File: src/rtl/control_sequencer_pkg.sv
// Shared definitions for the Mini SRC hardwired control sequencer:
// state encoding, bus select codes, opcodes, ALU codes and decode helpers.
package ctrl_pkg;

  typedef enum logic [3:0] {
    ST_IDLE,
    ST_T0,
    ST_T1,
    ST_T2,
    ST_T3,
    ST_T4,
    ST_T5,
    ST_T6,
    ST_HALTED
  } state_e;

  // Bus source selects above the register file (0-15 select R0-R15)
  localparam logic [4:0] BUS_ZHI = 5'd18;
  localparam logic [4:0] BUS_ZLO = 5'd19;
  localparam logic [4:0] BUS_PC  = 5'd20;
  localparam logic [4:0] BUS_MDR = 5'd21;

  localparam logic [4:0] OPC_ADD  = 5'h03;
  localparam logic [4:0] OPC_SUB  = 5'h04;
  localparam logic [4:0] OPC_AND  = 5'h05;
  localparam logic [4:0] OPC_OR   = 5'h06;
  localparam logic [4:0] OPC_SHR  = 5'h07;
  localparam logic [4:0] OPC_SHL  = 5'h08;
  localparam logic [4:0] OPC_SHRA = 5'h09;
  localparam logic [4:0] OPC_ROL  = 5'h0A;
  localparam logic [4:0] OPC_ROR  = 5'h0B;
  localparam logic [4:0] OPC_NEG  = 5'h0C;
  localparam logic [4:0] OPC_NOT  = 5'h0D;
  localparam logic [4:0] OPC_MUL  = 5'h0E;
  localparam logic [4:0] OPC_DIV  = 5'h0F;
  localparam logic [4:0] OPC_HALT = 5'h1F;

  localparam logic [3:0] ALU_ADD  = 4'b0000;
  localparam logic [3:0] ALU_SUB  = 4'b0001;
  localparam logic [3:0] ALU_AND  = 4'b0010;
  localparam logic [3:0] ALU_OR   = 4'b0011;
  localparam logic [3:0] ALU_SHR  = 4'b0100;
  localparam logic [3:0] ALU_SHL  = 4'b0101;
  localparam logic [3:0] ALU_SHRA = 4'b0110;
  localparam logic [3:0] ALU_NEG  = 4'b0111;
  localparam logic [3:0] ALU_NOT  = 4'b1000;
  localparam logic [3:0] ALU_ROL  = 4'b1001;
  localparam logic [3:0] ALU_ROR  = 4'b1010;
  localparam logic [3:0] ALU_MUL  = 4'b1011;
  localparam logic [3:0] ALU_DIV  = 4'b1100;

  // Opcode to ALU operation; undefined opcodes never reach T4
  function automatic logic [3:0] op_map(input logic [4:0] opc);
    case (opc)
      OPC_ADD:  return ALU_ADD;
      OPC_SUB:  return ALU_SUB;
      OPC_AND:  return ALU_AND;
      OPC_OR:   return ALU_OR;
      OPC_SHR:  return ALU_SHR;
      OPC_SHL:  return ALU_SHL;
      OPC_SHRA: return ALU_SHRA;
      OPC_ROL:  return ALU_ROL;
      OPC_ROR:  return ALU_ROR;
      OPC_NEG:  return ALU_NEG;
      OPC_NOT:  return ALU_NOT;
      OPC_MUL:  return ALU_MUL;
      OPC_DIV:  return ALU_DIV;
      default:  return ALU_ADD;
    endcase
  endfunction

  // MUL/DIV write a 64-bit result through LO then HI
  function automatic logic is_hilo(input logic [4:0] opc);
    return (opc == OPC_MUL) || (opc == OPC_DIV);
  endfunction

  // Executable opcodes form one contiguous range
  function automatic logic is_defined(input logic [4:0] opc);
    return (opc >= OPC_ADD) && (opc <= OPC_DIV);
  endfunction

endpackage

File: src/rtl/control_sequencer.sv
// Hardwired control unit for the Mini SRC datapath: fetch T0-T2, execute T3-T6.
// Optional macro CONTROL_SINGLE_STEP_EN: return to IDLE after each instruction
// and restart only on a rising edge of run.
module control_sequencer
  import ctrl_pkg::*;
#(
  parameter int unsigned IR_W      = 32,
  parameter int unsigned BUS_SEL_W = 5,
  parameter int unsigned ALU_OP_W  = 4,
  parameter int unsigned MEM_TMO   = 15
) (
  input  logic                 clock,
  input  logic                 clear,
  input  logic                 run,
  input  logic                 mem_ready,
  input  logic [IR_W-1:0]      IR,
  output logic                 e_PC,
  output logic                 e_IR,
  output logic                 e_Y,
  output logic                 e_Z,
  output logic                 e_HI,
  output logic                 e_LO,
  output logic                 e_MDR,
  output logic                 e_MAR,
  output logic                 e_GP,
  output logic                 incPC,
  output logic                 MDR_read,
  output logic [ALU_OP_W-1:0]  ALU_op,
  output logic [BUS_SEL_W-1:0] BusDataSelect,
  output logic [3:0]           GP_addr,
  output logic                 instr_done,
  output logic                 halted,
  output logic                 illegal_op,
  output logic                 mem_err
);

  localparam int unsigned CNT_W = (MEM_TMO < 1) ? 1 : $clog2(MEM_TMO + 1);

  state_e             state_q, state_d;
  logic [CNT_W-1:0]   cnt_q, cnt_d;
  logic               mem_err_q, mem_err_d;
  logic               start;

  logic [4:0] opc;
  logic [3:0] ra, rb, rc;
  logic       unused_ir;

  assign opc       = IR[31:27];
  assign ra        = IR[26:23];
  assign rb        = IR[22:19];
  assign rc        = IR[18:15];
  assign unused_ir = ^IR[14:0];

`ifdef CONTROL_SINGLE_STEP_EN
  localparam state_e DONE_NEXT = ST_IDLE;
  logic run_q;

  // Previous run level, for rising-edge start detection
  always_ff @(posedge clock or negedge clear) begin
    if (!clear) run_q <= 1'b0;
    else        run_q <= run;
  end

  assign start = run & ~run_q;
`else
  localparam state_e DONE_NEXT = ST_T0;
  assign start = run;
`endif

  // State, T1 wait counter and sticky memory error
  always_ff @(posedge clock or negedge clear) begin
    if (!clear) begin
      state_q   <= ST_IDLE;
      cnt_q     <= '0;
      mem_err_q <= 1'b0;
    end else begin
      state_q   <= state_d;
      cnt_q     <= cnt_d;
      mem_err_q <= mem_err_d;
    end
  end

  assign mem_err = mem_err_q;

  // Next-state and strobe decode from state and IR fields
  always_comb begin
    state_d       = state_q;
    cnt_d         = cnt_q;
    mem_err_d     = mem_err_q;
    e_PC          = 1'b0;
    e_IR          = 1'b0;
    e_Y           = 1'b0;
    e_Z           = 1'b0;
    e_HI          = 1'b0;
    e_LO          = 1'b0;
    e_MDR         = 1'b0;
    e_MAR         = 1'b0;
    e_GP          = 1'b0;
    incPC         = 1'b0;
    MDR_read      = 1'b0;
    ALU_op        = '0;
    BusDataSelect = '0;
    GP_addr       = '0;
    instr_done    = 1'b0;
    halted        = 1'b0;
    illegal_op    = 1'b0;

    case (state_q)
      ST_IDLE: begin
        if (start) state_d = ST_T0;
      end
      ST_T0: begin
        BusDataSelect = BUS_SEL_W'(BUS_PC);
        e_MAR         = 1'b1;
        incPC         = 1'b1;
        e_Z           = 1'b1;
        state_d       = ST_T1;
      end
      ST_T1: begin
        // PC reload from ZLO repeats harmlessly while waiting on memory
        BusDataSelect = BUS_SEL_W'(BUS_ZLO);
        e_PC          = 1'b1;
        MDR_read      = mem_ready;
        e_MDR         = mem_ready;
        if (mem_ready) begin
          cnt_d   = '0;
          state_d = ST_T2;
        end else if (cnt_q == CNT_W'(MEM_TMO)) begin
          cnt_d     = '0;
          mem_err_d = 1'b1;
          state_d   = ST_IDLE;
        end else begin
          cnt_d = cnt_q + CNT_W'(1);
        end
      end
      ST_T2: begin
        BusDataSelect = BUS_SEL_W'(BUS_MDR);
        e_IR          = 1'b1;
        state_d       = ST_T3;
      end
      ST_T3: begin
        if (opc == OPC_HALT) begin
          state_d = ST_HALTED;
        end else if (!is_defined(opc)) begin
          illegal_op = 1'b1;
          instr_done = 1'b1;
          state_d    = DONE_NEXT;
        end else begin
          BusDataSelect = BUS_SEL_W'(rb);
          e_Y           = 1'b1;
          state_d       = ST_T4;
        end
      end
      ST_T4: begin
        BusDataSelect = BUS_SEL_W'(rc);
        ALU_op        = ALU_OP_W'(op_map(opc));
        e_Z           = 1'b1;
        state_d       = ST_T5;
      end
      ST_T5: begin
        BusDataSelect = BUS_SEL_W'(BUS_ZLO);
        if (is_hilo(opc)) begin
          e_LO    = 1'b1;
          state_d = ST_T6;
        end else begin
          GP_addr    = ra;
          e_GP       = 1'b1;
          instr_done = 1'b1;
          state_d    = DONE_NEXT;
        end
      end
      ST_T6: begin
        BusDataSelect = BUS_SEL_W'(BUS_ZHI);
        e_HI          = 1'b1;
        instr_done    = 1'b1;
        state_d       = DONE_NEXT;
      end
      ST_HALTED: begin
        halted = 1'b1;
      end
      default: begin
        state_d = ST_IDLE;
      end
    endcase
  end

endmodule

File: config.mk
export PLATFORM = ihp-sg13g2
export DESIGN_NAME = control_sequencer
export DESIGN_NICKNAME = d
export VERILOG_FILES = /design/src/rtl/control_sequencer_pkg.sv /design/src/rtl/control_sequencer.sv
export SDC_FILE = /design/constraint.sdc
export NUM_CORES = 1
export LEC_CHECK = 0
export BUFFER_PORTS_ARGS = -buffer_cell sg13g2_buf_4
export CAP_MARGIN = 0
export CELL_PAD_IN_SITES_DETAIL_PLACEMENT = 1
export CELL_PAD_IN_SITES_GLOBAL_PLACEMENT = 1
export CORE_AREA = 24 24 99 95
export CTS_BUF_LIST = sg13g2_buf_2 sg13g2_buf_4 sg13g2_buf_8
export DETAILED_ROUTE_END_ITERATION = 8
export DIE_AREA = 0 0 123 119
export HOLD_SLACK_MARGIN = 0.05
export PLACE_DENSITY_LB_ADDON = 0.08
export REMOVE_ABC_BUFFERS = 1
export SLEW_MARGIN = 10
export SYNTH_ARGS = -nofsm -noshare
export SYNTH_HDL_FRONTEND = slang
export SYNTH_SLANG_ARGS = --single-unit
File: constraint.sdc
create_clock -name clock -period 1.2 [get_ports clock]
set_input_delay 0.12 -clock clock [delete_from_list [all_inputs] [get_ports clock]]
set_output_delay 0.12 -clock clock [all_outputs]
set_load 0.005 [all_outputs]
---- Word-level counts from Yosys, hierarchy flattened ----
Memories as Yosys holds them, arrays and structs flattened.
Cells that the tools add are included.
storage, ports and cells
  memories kept ........................... 1
  output and inout port bits .............. 28
  logic and storage cells ................. 64
  memory bits (read-only) ................. 64
  bits of input ports ..................... 36
  bits in registers ....................... 9
memories
  name              words  bits a word  rd ports  clocked after memory_dff  wr ports  line                         text
  (name not given)  16     4            1         0                         0         control_sequencer_pkg.sv:54  case (opc)
cells by class
  order comparisons ....................... 2
  bitwise logic cells ..................... 2
  reduce and logical (&&, ||, !) cells .... 7
  add/subtract/negate cells ............... 1
  muxes and demuxes ....................... 34
  equality and inequality tests ........... 14
operators with widths
  kind                   count
  $mux W4                12
  $pmux W4 S9            1
  $pmux W5 S6            1
  $mux W1                17
  $eq A4 B3 Y1 const B   4
  $eq A5 B4 Y1 const B   2
  $eq A4 B2 Y1 const B   2
  $eq A4 B4 Y1 const B   2
  $mux W3                2
  $reduce_and A3 Y1      2
  $eq A5 B5 Y1 const B   1
  $ge A5 B2 Y1 const B   1
  $le A5 B4 Y1 const B   1
  $add A4 B1 Y4 const B  1
  $eq A4 B1 Y1 const B   1
  $logic_not A4 Y1       1
  $reduce_or A2 Y1       2
  $ne A3 B3 Y1 const B   1
  $pmux W1 S3            1
  $ne A2 B2 Y1 const B   1
  $not A1 Y1             2
  $logic_and A1 B1 Y1    1
  $logic_or A1 B1 Y1     1

---- Logic depth before layout (Yosys ltp) ----
Gate-level depths: netlist of run 1.
  depth after elaboration ................. 5
  depth in mapped cells ................... 7

---- Least setup slack after synthesis of run 1 ----
Ideal clock, no wire load.
  path kind ............................... reg2out
  start ................................... reg state_q[0]
  end ..................................... out e_MDR
  data arrival time ....................... 0.773 ns
  setup slack ............................. 0.307 ns
  cell stages (with the launch flop) ...... 8
  required time ........................... 1.080 ns
  cells stage by stage .................... dfrbpq_1 buf_8 nand2b_2 or3_1 buf_4 inv_4 and2_1 buf_1
between the ends
  cells in the longest elaborated chain, start to end .. 2
RTL lines
  item                    line                     text
  from (decl)             control_sequencer.sv:39  state_e state_q, state_d;
  from (signal assigned)  control_sequencer.sv:77  state_q <= state_d;
  $eq A4 B2 Y1            -
  $mux W1                 -
  to (decl)               control_sequencer.sv:23  output logic e_MDR,
Every way passes these cells.

---- Worst setup path after layout of run 1 ----
  start ................................... reg state_q[1]
  end ..................................... out ALU_op[2]
between the ends
  cells in the longest elaborated chain, start to end .. 2
RTL lines
  item          line                      text
  $eq A4 B3 Y1  control_sequencer.sv:108  case (state_q)
  $mux W4       control_sequencer.sv:108
  to (decl)     control_sequencer.sv:28   output logic [ALU_OP_W-1:0] ALU_op,
Every way passes these cells.

==> metrics.log, run 1 <==
[metrics] largest vdd supply drop: 8.64 mV
[metrics] number of antenna violations at the first check in global routing: 0
[metrics] total power divided by cell area: 807 nW/um^2
[metrics] Top Ports: 64
[metrics] cell breakdown of the critical path: nand2b_1, or3_1, buf_1, a21oi_1, buf_4
[metrics] critical setup path kind: reg -> out
[metrics] final-report max-slew violation count: 0
[metrics] Diodes inserted: 0
[metrics] LEAKAGE: 0.170 uW
[metrics] sequential-to-total area share from yosys stat: 0.293
[metrics] switching power as a share of total power: 0.335
[metrics] Reg power frac: 0.358
[metrics] maximum number of pins on one net before global-route repair: 9
[metrics] setup slack at placement: 0.126 ns
[metrics] endpoint kind of the worst setup timing path: output pin
[metrics] post-detailed-route wirelength per cell: 26.8 um
[metrics] post-detailed-placement cell area: 2170 um^2
[metrics] post-detail-place hpwl: 4.07 mm
[metrics] arrival time reported for the critical path endpoint: 1.03 ns
[metrics] total clock buffers created by CTS: 3
[metrics] maximum fanout count along the critical path: 7
[metrics] floorplan core area: 5090 um^2
[metrics] Final Skew: 0.00156 ns
[metrics] die area: 14600 um^2
[metrics] Post-route DRC: 0
[metrics] crit path setup slack, layout: 0.0472 ns
[metrics] element type at the critical path start: flop
[metrics] Req. time, crit path: 1.08 ns
[metrics] number of nets in the layout: 221
[metrics] hold buffer count at cts: 0
[metrics] total via count after detailed routing: 1031
[metrics] combined global-route utilization of all metal layers: 0.0451
[metrics] slowest stage cell on the critical path: sg13g2_dfrbpq_2
[metrics] synthesis warning total: 1
[metrics] total of endpoints with negative setup slack in the final report: 0
[metrics] Port Buffers: 48
[metrics] cell-internal power: 1260 uW
[metrics] final design area excluding fillers: 2340 um^2
[metrics] count of H-tree levels built during CTS: 1
[metrics] CTS tree: built
[metrics] initial core utilization: 0.295
[metrics] period utilization: 0.961
[metrics] Final Critical Period: 1.15 ns
[metrics] Clock Pin Slew Worst Setup and Hold Paths: 0.04 ns
[metrics] Synth Area per Inst: 12.5 um^2
[metrics] die boundary width: 123 um
[metrics] row cnt: 18
[metrics] Slew Limit Headroom: 0.892
[metrics] fraction of the core area covered by cells at the end of the flow: 0.459
[metrics] power share of the clock group: 0.086
[metrics] Remaining Overflow, GRT: 0
[metrics] clock sink count: 9
[metrics] slew at the pin with the worst max-slew slack: 0.272 ns
[metrics] DR iter-0 viols: 51
[metrics] count of nets left with antenna violations after detail routing: 0
[metrics] Well Taps: 0
[metrics] RSZ-0062 raised after global routing: true
[metrics] run status: finished, final reports clean
[metrics] Vias/cell: 5.60
[metrics] final worst hold slack: 0.124 ns
[metrics] gpl congestion: 0.512
[metrics] WP buf/inv: 2
[metrics] cell area after technology mapping: 1500 um^2
[metrics] Area growth, synth to finish: 55.6%
[metrics] clock latency of the later-clocked register in the worst-skew pair: 0.17 ns
[metrics] global-route wire length before repair: 7.50 mm
[metrics] peak clock frequency supported by timing: 0.867 GHz
[metrics] clock root buffer master: sg13g2_buf_4
[metrics] vias in the first global route: 1085
[metrics] drt total wl: 4.93 mm
[metrics] Yosys cell types: 28
[metrics] power dissipated by switching net loads: 633 uW
[metrics] Pre-Repair DR Iteration Count: 4
[metrics] Hold/Removal Path Class: in -> async
[metrics] final hold viol count: 0
[metrics] cell count after synthesis: 120
[metrics] Combinational Power Share: 0.557
[metrics] fraction of layout instances using a drive strength above 1: 0.359
[metrics] max-fanout violation count: 0
[metrics] count of max-cap constraint violations: 0
[metrics] Top delay family on crit path: simple AND/OR/NAND/NOR gates
[metrics] worst stage delay on the critical path: 0.22 ns
[metrics] die outline height: 119 um
[metrics] largest buffer count on any clock path: 2
[metrics] Seq cells post-synth: 9
## logic make-up after synthesis
logic type / after synthesis / synth area share
buffers and inverters: 15 / 0.0869
muxes: 2 / 0.0241
xor gates and xnor gates: 2 / 0.0193
DFF: 9 / 0.293
AOI/OAI and AO/OA: 24 / 0.166
and+or+nand+nor: 68 / 0.410
## layout by cell type, fill, tap and decap left out, types with 4 or more instances in the layout
master,netlist,layout
sg13g2_buf_4,1,52
sg13g2_nor2_1,15,15
sg13g2_buf_1,3,15
sg13g2_nor3_1,11,11
sg13g2_nand2_1,10,10
sg13g2_a21oi_1,10,10
sg13g2_a21o_1,7,7
sg13g2_dfrbpq_1,9,7
sg13g2_and2_1,6,6
sg13g2_nor2b_1,6,5
sg13g2_inv_1,6,5
sg13g2_o21ai_1,5,5
sg13g2_nand3_1,4,4
sg13g2_buf_2,3,4
## power groups by stage
stage	combinational, uW	sequential [uW]	clock, uW
floorplan	452	673	0
global placement	938	671	0
detailed placement	966	677	0
CTS	1010	673	166
global route	1170	687	177
finish	1050	675	162
## registers in the layout, summed over array words and instances (netlist names)
name	count
cnt_q	4
state_q	4
mem_err	1
## synth_stat cells
master / n / area [um^2]
sg13g2_nand2_1: 10 / 72.6
sg13g2_nand4_1: 3 / 32.7
sg13g2_nand2b_2: 1 / 14.5
sg13g2_o21ai_1: 5 / 45.4
sg13g2_buf_8: 1 / 23.6
sg13g2_buf_4: 1 / 14.5
sg13g2_a21o_1: 7 / 88.9
sg13g2_and2_1: 6 / 54.4
sg13g2_nor3_1: 11 / 99.8
sg13g2_nor2b_1: 6 / 54.4
sg13g2_inv_4: 1 / 10.9
sg13g2_buf_1: 3 / 21.8
sg13g2_buf_2: 3 / 27.2
sg13g2_a21oi_1: 10 / 90.7
sg13g2_or3_1: 2 / 25.4
sg13g2_inv_1: 6 / 32.7
sg13g2_mux2_1: 2 / 36.3
sg13g2_a221oi_1: 1 / 14.5
sg13g2_nand2b_1: 4 / 36.3
sg13g2_xor2_1: 2 / 29.0
sg13g2_nand3_1: 4 / 36.3
sg13g2_dfrbpq_1: 9 / 441
sg13g2_nor4_1: 2 / 21.8
sg13g2_a22oi_1: 1 / 10.8
sg13g2_nor2_1: 15 / 109
sg13g2_nor4_2: 1 / 21.8
sg13g2_nand3b_1: 1 / 12.7
sg13g2_and3_1: 2 / 25.4
## per-layer routing
| layer | track usage | vias to the layer above | routed length, um |
|---|---|---|---|
| Metal5 | 0 | - | 0 |
| Metal4 | 0 | 0 | 64 |
| Metal3 | 0.0703 | 16 | 2130 |
| Metal2 | 0.116 | 468 | 2740 |
| Metal1 | - | 547 | - |
## path summary, 6_finish.rpt
check	start	cells past startpoint	to	slack, ns
worst max-delay path	state_q[1]	5	ALU_op[2]	0.05
worst min-delay path	clear	1	mem_err	0.12
worst max register to register	state_q[0]	5	cnt_q[3]	0.18
worst min register to register	mem_err	1	mem_err	0.29
max in group asynchronous	clear	2	cnt_q[0]	0.78
min in group clock	mem_ready	2	cnt_q[2]	0.15
## timing repair
action                                 CTS  global route
setup endpoints to repair               12            16
setup buffers                            4             8
pin swaps                                0             2
gates resized for setup                  2             9
endpoints found under the hold margin    0             0
## worst register-to-register path, delay by kind of cell (launching register included)
kind          cells  stage delay (ns)
buf+inv           1             0.10
flops             1             0.21
simple gates      4             0.59
## layout make-up
class | instances | area [um^2]
fillers | 390 | 2750
multi-input cells | 96 | 943
repair buffers | 68 | 856
flip-flops and latches | 9 | 445
inverters | 7 | 47.2
clock buffers | 3 | 43.5
clock inverters | 1 | 5.44
## through the flow
stage / total power, uW / TNS (ns) / std cells
finish: 1890 / 0 / 184
global route: 2040 / -0.0906 / 184
floorplan: 1120 / 0 / 112
CTS: 1850 / -0.000484 / 176
detailed placement: 1640 / 0 / 168
global placement: 1610 / 0 / 168
Power figures use the tool's default switching activity.
==> run 2, diff against run 1 <==
- ABC_AREA: not set -> 1
==> run 2 against run 1 <==
Combinational power shrank 23%. Clock power grew 2%. Setup slack improved by 0.037 ns. Final cell count increased by 3.3%. Largest cell class unchanged. Largest power group unchanged. Highest routed layer unchanged.
==> metrics.log, run 2 <==
[metrics] CTS tree: built
[metrics] element type at the critical path start: flop
[metrics] Hold/Removal Path Class: in -> async
[metrics] peak clock frequency supported by timing: 0.896 GHz
[metrics] global-route wire length before repair: 6.80 mm
[metrics] Area growth, synth to finish: 59.3%
[metrics] leading cell type in the layout, fill and taps excluded: sg13g2_buf_4
[metrics] maximum number of pins on one net before global-route repair: 9
[metrics] arrival time reported for the critical path endpoint: 1.00 ns
[metrics] fraction of the core area covered by cells at the end of the flow: 0.444
[metrics] die area: 14600 um^2
[metrics] combined global-route utilization of all metal layers: 0.0413
[metrics] row cnt: 18
[metrics] endpoint kind of the worst setup timing path: output pin
[metrics] Remaining Overflow, GRT: 0
[metrics] count of nets left with antenna violations after detail routing: 0
[metrics] final hold viol count: 0
[metrics] Req. time, crit path: 1.08 ns
[metrics] clock sink count: 9
[metrics] Combinational Power Share: 0.516
[metrics] period utilization: 0.930
[metrics] Seq cells post-synth: 9
[metrics] destination of the worst register-to-register timing path: state_q[0]
[metrics] Final Skew: 0.00120 ns
[metrics] cell-internal power: 1040 uW
[metrics] DR iter-0 viols: 19
[metrics] power share of the clock group: 0.105
[metrics] sequential-to-total area share from yosys stat: 0.310
[metrics] switching power as a share of total power: 0.336
[metrics] Yosys cell types: 21
[metrics] total power divided by cell area: 695 nW/um^2
[metrics] depth of the most critical reg-to-reg path: 6
[metrics] clock latency of the later-clocked register in the worst-skew pair: 0.17 ns
[metrics] Post-route DRC: 0
[metrics] slew at the pin with the worst max-slew slack: 0.228 ns
[metrics] most frequent cell after synthesis: sg13g2_inv_1
[metrics] die boundary width: 123 um
[metrics] vias in the first global route: 1018
[metrics] Top Ports: 64
[metrics] Worst R2R Start: cnt_q[1]
[metrics] critical setup path kind: reg -> out
[metrics] Well Taps: 0
[metrics] post-detailed-route wirelength per cell: 23.3 um
[metrics] gpl congestion: 0.571
[metrics] number of nets in the layout: 227
[metrics] Port Buffers: 48
[metrics] power dissipated by switching net loads: 528 uW
[metrics] cells taking the most area after synthesis: sg13g2_dfrbpq_1, sg13g2_nand2_1, sg13g2_inv_1
[metrics] maximum fanout count along the critical path: 5
[metrics] setup slack of the worst register-to-register path: 0.31 ns
[metrics] total via count after detailed routing: 932
[metrics] list of most frequent post-synthesis cells: sg13g2_inv_1, sg13g2_nand2_1, sg13g2_nor2_1, sg13g2_dfrbpq_1
[metrics] cell area after technology mapping: 1420 um^2
[metrics] Pre-Repair DR Iteration Count: 3
[metrics] Clock Pin Slew Worst Setup and Hold Paths: 0.04 ns
[metrics] number of antenna violations at the first check in global routing: 0
[metrics] count of H-tree levels built during CTS: 1
[metrics] post-detail-place hpwl: 3.88 mm
[metrics] total of endpoints with negative setup slack in the final report: 0
[metrics] LEAKAGE: 0.171 uW
[metrics] count of max-cap constraint violations: 0
[metrics] Detail Route Metal3 WL: 2.05 mm
[metrics] clock root buffer master: sg13g2_buf_4
[metrics] synthesis warning total: 1
[metrics] Top FF cell, synth: sg13g2_dfrbpq_1
[metrics] WL Metal4: 6 um
[metrics] largest vdd supply drop: 4.91 mV
[metrics] Synth Area per Inst: 11.0 um^2
[metrics] Vias/cell: 4.91
[metrics] leading cell types in the layout, fill and taps excluded: sg13g2_buf_4, sg13g2_inv_1, sg13g2_nand2_1
[metrics] Final Critical Period: 1.12 ns
[metrics] floorplan core area: 5090 um^2
[metrics] die outline height: 119 um
[metrics] Metal2 wire length: 2.37 mm
[metrics] largest buffer count on any clock path: 2
[metrics] Diodes inserted: 0
[metrics] final-report max-slew violation count: 0
[metrics] RSZ-0062 raised after global routing: true
[metrics] drt total wl: 4.42 mm
[metrics] proportion of netlist area held by the largest area contributor: 0.310
[metrics] overall power: 1570 uW
[metrics] Reg power frac: 0.379
[metrics] max-fanout violation count: 0
[metrics] library cell occupying the most area in the post-synthesis netlist: sg13g2_dfrbpq_1
[metrics] initial core utilization: 0.279
[metrics] Slew Limit Headroom: 0.909
[metrics] run status: finished, final reports clean
[metrics] cell count after synthesis: 129
[metrics] fraction of layout instances using a drive strength above 1: 0.374
[metrics] total clock buffers created by CTS: 3
==> run 2: cell types whose count changed after synthesis, moves of 3 or more <==
| cell | previous run | this run |
|---|---|---|
| sg13g2_inv_1 | 6 | 27 |
| sg13g2_a21oi_1 | 10 | 7 |
| sg13g2_o21ai_1 | 5 | 8 |
| sg13g2_nor2_2 | 0 | 4 |
| sg13g2_a21o_1 | 7 | 2 |
| sg13g2_nor3_1 | 11 | 1 |
| sg13g2_buf_2 | 3 | 0 |
| sg13g2_nand2_1 | 10 | 25 |
| sg13g2_nand4_1 | 3 | 0 |
| sg13g2_nor3_2 | 0 | 3 |
| sg13g2_and2_1 | 6 | 0 |
==> run 2: final cells by class <==
class	instances	area, um^2
multi-input combinational	89	811
clock inverter	1	5.44
sequential	9	448
timing repair buffer	59	777
clock buffer	3	43.5
inverter	29	178
fill	401	2830
==> run 2: cell families (layout without fill, tap and decap cells) <==
logic type | Yosys count | in the layout | share of synthesized area
buffers and inverters | 31 | 92 | 0.132
DFF | 9 | 9 | 0.310
xor gates and xnor gates | 2 | 2 | 0.0204
AOI/OAI and AO/OA | 18 | 18 | 0.121
and+or+nand+nor | 69 | 69 | 0.416
==> run 2: timing repair <==
item	4_1_cts	5_1_grt
resized for setup	4	6
hold buffers	0	0
setup buffers	1	7
setup endpoints to repair	10	12
pin swaps	1	6
==> run 2: layer usage <==
layer,vias to the layer above,part of all wire,GRT usage
Metal2,409,0.54,0.0997
Metal4,0,0.0014,0
Metal3,2,0.46,0.0693
Metal1,521,-,-
Metal5,-,0,0
==> run 2: power groups by stage <==
stage	logic (uW)	registers (uW)	clock network (uW)
2_1_floorplan	372	579	0
3_3_place_gp	761	594	0
3_5_place_dp	780	599	0
4_1_cts	788	599	168
5_1_grt	922	604	182
6_report	812	596	166
==> run 2: worst max-delay path by stage <==
stage	startpoint	endpoint	cells past startpoint	slack, ns
after floorplan	state_q[0]	ALU_op[0]	4	0.34
after global placement	state_q[0]	ALU_op[0]	5	0.17
after detailed placement	state_q[3]	GP_addr[3]	8	0.13
after CTS	state_q[1]	GP_addr[3]	7	0.005
after global routing	state_q[1]	BusDataSelect[3]	7	-0.02
final	state_q[1]	BusDataSelect[3]	7	0.08
==> run 2: stage by stage <==
| stage | instances | setup WS (ns) | TNS, ns | cell area, um^2 | hold WS (ns) |
|---|---|---|---|---|---|
| final | 190 | 0.0845 | 0 | 2260 | 0.123 |
| after global routing | 190 | -0.0159 | -0.0443 | 2260 | 0.115 |
| after CTS | 183 | 0.00483 | 0 | 2190 | 0.119 |
| after detailed placement | 178 | 0.127 | 0 | 2120 | 0.280 |
| after global placement | 178 | 0.174 | 0 | 2120 | 0.276 |
| after floorplan | 127 | 0.341 | 0 | 1410 | 0.217 |
==> run 2: critical path, stage by stage, from the launching register on <==
cell and delay (ns):
sg13g2_dfrbpq_2 0.22, sg13g2_inv_4 0.03, sg13g2_nand3_1 0.11, sg13g2_nor2_2 0.14
sg13g2_buf_1 0.10, sg13g2_nand2_1 0.05, sg13g2_o21ai_1 0.05, sg13g2_buf_4 0.13
==> run 3, diff against run 2 <==
--- a/config.mk
+++ b/config.mk
@@ -6,5 +6,4 @@
 export NUM_CORES = 1
 export LEC_CHECK = 0
-export ABC_AREA = 1
 export BUFFER_PORTS_ARGS = -buffer_cell sg13g2_buf_4
 export CAP_MARGIN = 0
==> constraint.sdc (replaced) <==
create_clock -name clock -period 1.2 [get_ports clock]
set_input_delay 0.12 -clock clock [delete_from_list [all_inputs] [get_ports clock]]
set_output_delay 0.12 -clock clock [all_outputs]
set_load 0.02 [all_outputs]
==> run 3 against run 2 <==
Final cell count shrank 6.8%. Die area is the same. Core utilization grew 0.96 points. Clock power is essentially flat. Sequential cell count is the same. Combinational power grew 42%. First-iteration DRC count grew 95%. Sequential share of layout area shrank 0.58 points. Setup slack lost 0.030 ns. Worst hold slack gained 0.00091 ns. Total power grew 27%.
==> metrics.log, run 3 (same netlist as run 1, synthesis figures left out) <==
[metrics] Hold/Removal Path Class: in -> async
[metrics] count of nets left with antenna violations after detail routing: 0
[metrics] CTS tree: built
[metrics] Slew Limit Headroom: 0.909
[metrics] setup slack at placement: 0.118 ns
[metrics] worst stage delay on the critical path: 0.24 ns
[metrics] Top Ports: 64
[metrics] leading cell types in the layout, fill and taps excluded: sg13g2_buf_4, sg13g2_nor2_1, sg13g2_nand2_1, sg13g2_a21oi_1
[metrics] vias in the first global route: 1124
[metrics] total via count after detailed routing: 978
[metrics] depth of the most critical reg-to-reg path: 5
[metrics] period utilization: 0.955
[metrics] max-fanout violation count: 0
[metrics] clock latency of the later-clocked register in the worst-skew pair: 0.16 ns
[metrics] combined global-route utilization of all metal layers: 0.0442
[metrics] RSZ-0062 raised after global routing: true
[metrics] die boundary width: 123 um
[metrics] Clock Pin Slew Worst Setup and Hold Paths: 0.04 ns
[metrics] DR iter-0 viols: 37
[metrics] largest buffer count on any clock path: 2
[metrics] die area: 14600 um^2
[metrics] element type at the critical path start: flop
[metrics] startpoint of the most critical setup path: state_q[0]
[metrics] total clock buffers created by CTS: 3
[metrics] crit path setup slack, layout: 0.0544 ns
[metrics] row cnt: 18
[metrics] gpl congestion: 0.512
[metrics] Vias/cell: 5.53
[metrics] count of non-filler cells in the finished layout: 177
[metrics] Area growth, synth to finish: 53.7%
[metrics] critical setup path kind: reg -> out
[metrics] filler cell count: 372
[metrics] overall power: 1990 uW
[metrics] initial core utilization: 0.295
[metrics] slowest stage cell on the critical path: sg13g2_or3_2
[metrics] Final Skew: 0.000506 ns
[metrics] global-route wire length before repair: 7.47 mm
[metrics] largest vdd supply drop: 4.76 mV
[metrics] destination of the worst register-to-register timing path: cnt_q[3]
[metrics] Remaining Overflow, GRT: 0
[metrics] post-detailed-route wirelength per cell: 27.0 um
[metrics] Diodes inserted: 0
[metrics] fraction of layout instances using a drive strength above 1: 0.390
[metrics] LEAKAGE: 0.175 uW
[metrics] Worst Setup EP: e_MDR
[metrics] number of antenna violations at the first check in global routing: 0
[metrics] setup slack of the worst register-to-register path: 0.13 ns
[metrics] count of H-tree levels built during CTS: 1
[metrics] peak clock frequency supported by timing: 0.873 GHz
[metrics] maximum number of pins on one net before global-route repair: 9
[metrics] final hold viol count: 0
[metrics] Post-route DRC: 0
[metrics] endpoint kind of the worst setup timing path: output pin
[metrics] Port Buffers: 48
[metrics] Final Critical Period: 1.15 ns
[metrics] arrival time reported for the critical path endpoint: 1.03 ns
[metrics] Placed Cells: 169
[metrics] total of endpoints with negative setup slack in the final report: 0
[metrics] clock root buffer master: sg13g2_buf_4
[metrics] post-detail-place hpwl: 4.07 mm
[metrics] total power divided by cell area: 862 nW/um^2
[metrics] Worst R2R Start: state_q[0]
[metrics] final worst hold slack: 0.124 ns
[metrics] count of max-cap constraint violations: 0
[metrics] leading cell type in the layout, fill and taps excluded: sg13g2_buf_4
[metrics] run status: finished, final reports clean
[metrics] Well Taps: 0
[metrics] number of nets in the layout: 214
[metrics] slew at the pin with the worst max-slew slack: 0.228 ns
[metrics] maximum fanout count along the critical path: 6
[metrics] clock sink count: 9
[metrics] drt total wl: 4.79 mm
[metrics] Req. time, crit path: 1.08 ns
[metrics] floorplan core area: 5090 um^2
[metrics] final-report max-slew violation count: 0
[metrics] hold buffer count at cts: 0
[metrics] die outline height: 119 um
[metrics] cell breakdown of the critical path: nand2b_2, or3_2, inv_4, and2_1, buf_4
[metrics] Pre-Repair DR Iteration Count: 4
==> run 3: changes by cell type in the layout (fill, tap and decap cells not counted), moves of 3 or more <==
cell | previous run | this run
sg13g2_inv_1 | 27 | 5
sg13g2_nand2_1 | 23 | 10
sg13g2_nor3_1 | 0 | 8
sg13g2_and2_1 | 0 | 6
sg13g2_a21o_1 | 2 | 7
sg13g2_nor2_2 | 5 | 0
sg13g2_buf_2 | 0 | 4
sg13g2_nand2_2 | 4 | 0
sg13g2_a21oi_1 | 7 | 10
sg13g2_buf_1 | 11 | 8
sg13g2_nand4_1 | 0 | 3
sg13g2_nor2b_1 | 8 | 5
sg13g2_o21ai_1 | 8 | 5
==> run 3: critical path: cells and delay by family (launching register included) <==
kind / cells / cell delay (ns)
buffers and inverters: 2 / 0.16
DFF: 1 / 0.22
and+or+nand+nor: 3 / 0.49
==> run 3: metal layers <==
layer   wire length (um)  GRT usage
Metal5                 0          0
Metal4                 0          0
Metal3              2100     0.0683
Metal2              2690      0.115
==> run 3: cell type report <==
type,instances,area [um^2],area share
Sequential cell,9,445,0.192
Inverter,7,47.2,0.0204
Timing Repair Buffer,61,806,0.349
Multi-Input combinational cell,96,965,0.418
Clock buffer,3,43.5,0.0188
Clock inverter,1,5.44,0.00235
==> run 3: worst min-delay path by stage <==
stage	to
after floorplan	cnt_q[2]
after global placement	mem_err
after detailed placement	mem_err
after CTS	mem_err
after global routing	mem_err
final	mem_err
==> run 3: power by group <==
group          switching, uW  internal, uW
Clock                   70.2          94.1
Sequential              94.5           583
Combinational            594           557
==> run 3: what timing repair did <==
action / in CTS / in global routing
gates resized for setup: 4 / 11
setup endpoints to repair: 12 / 11
setup buffers: 0 / 4
pin swaps: 0 / 2
==> run 3: per-stage QoR <==
stage	utilization	cell area [um^2]	TNS, ns
final	0.454	2310	0
after global routing	0.454	2310	-0.00425
after CTS	0.441	2240	0
after detailed placement	0.428	2180	0
after global placement	0.428	2180	0
after floorplan	-	1420	0
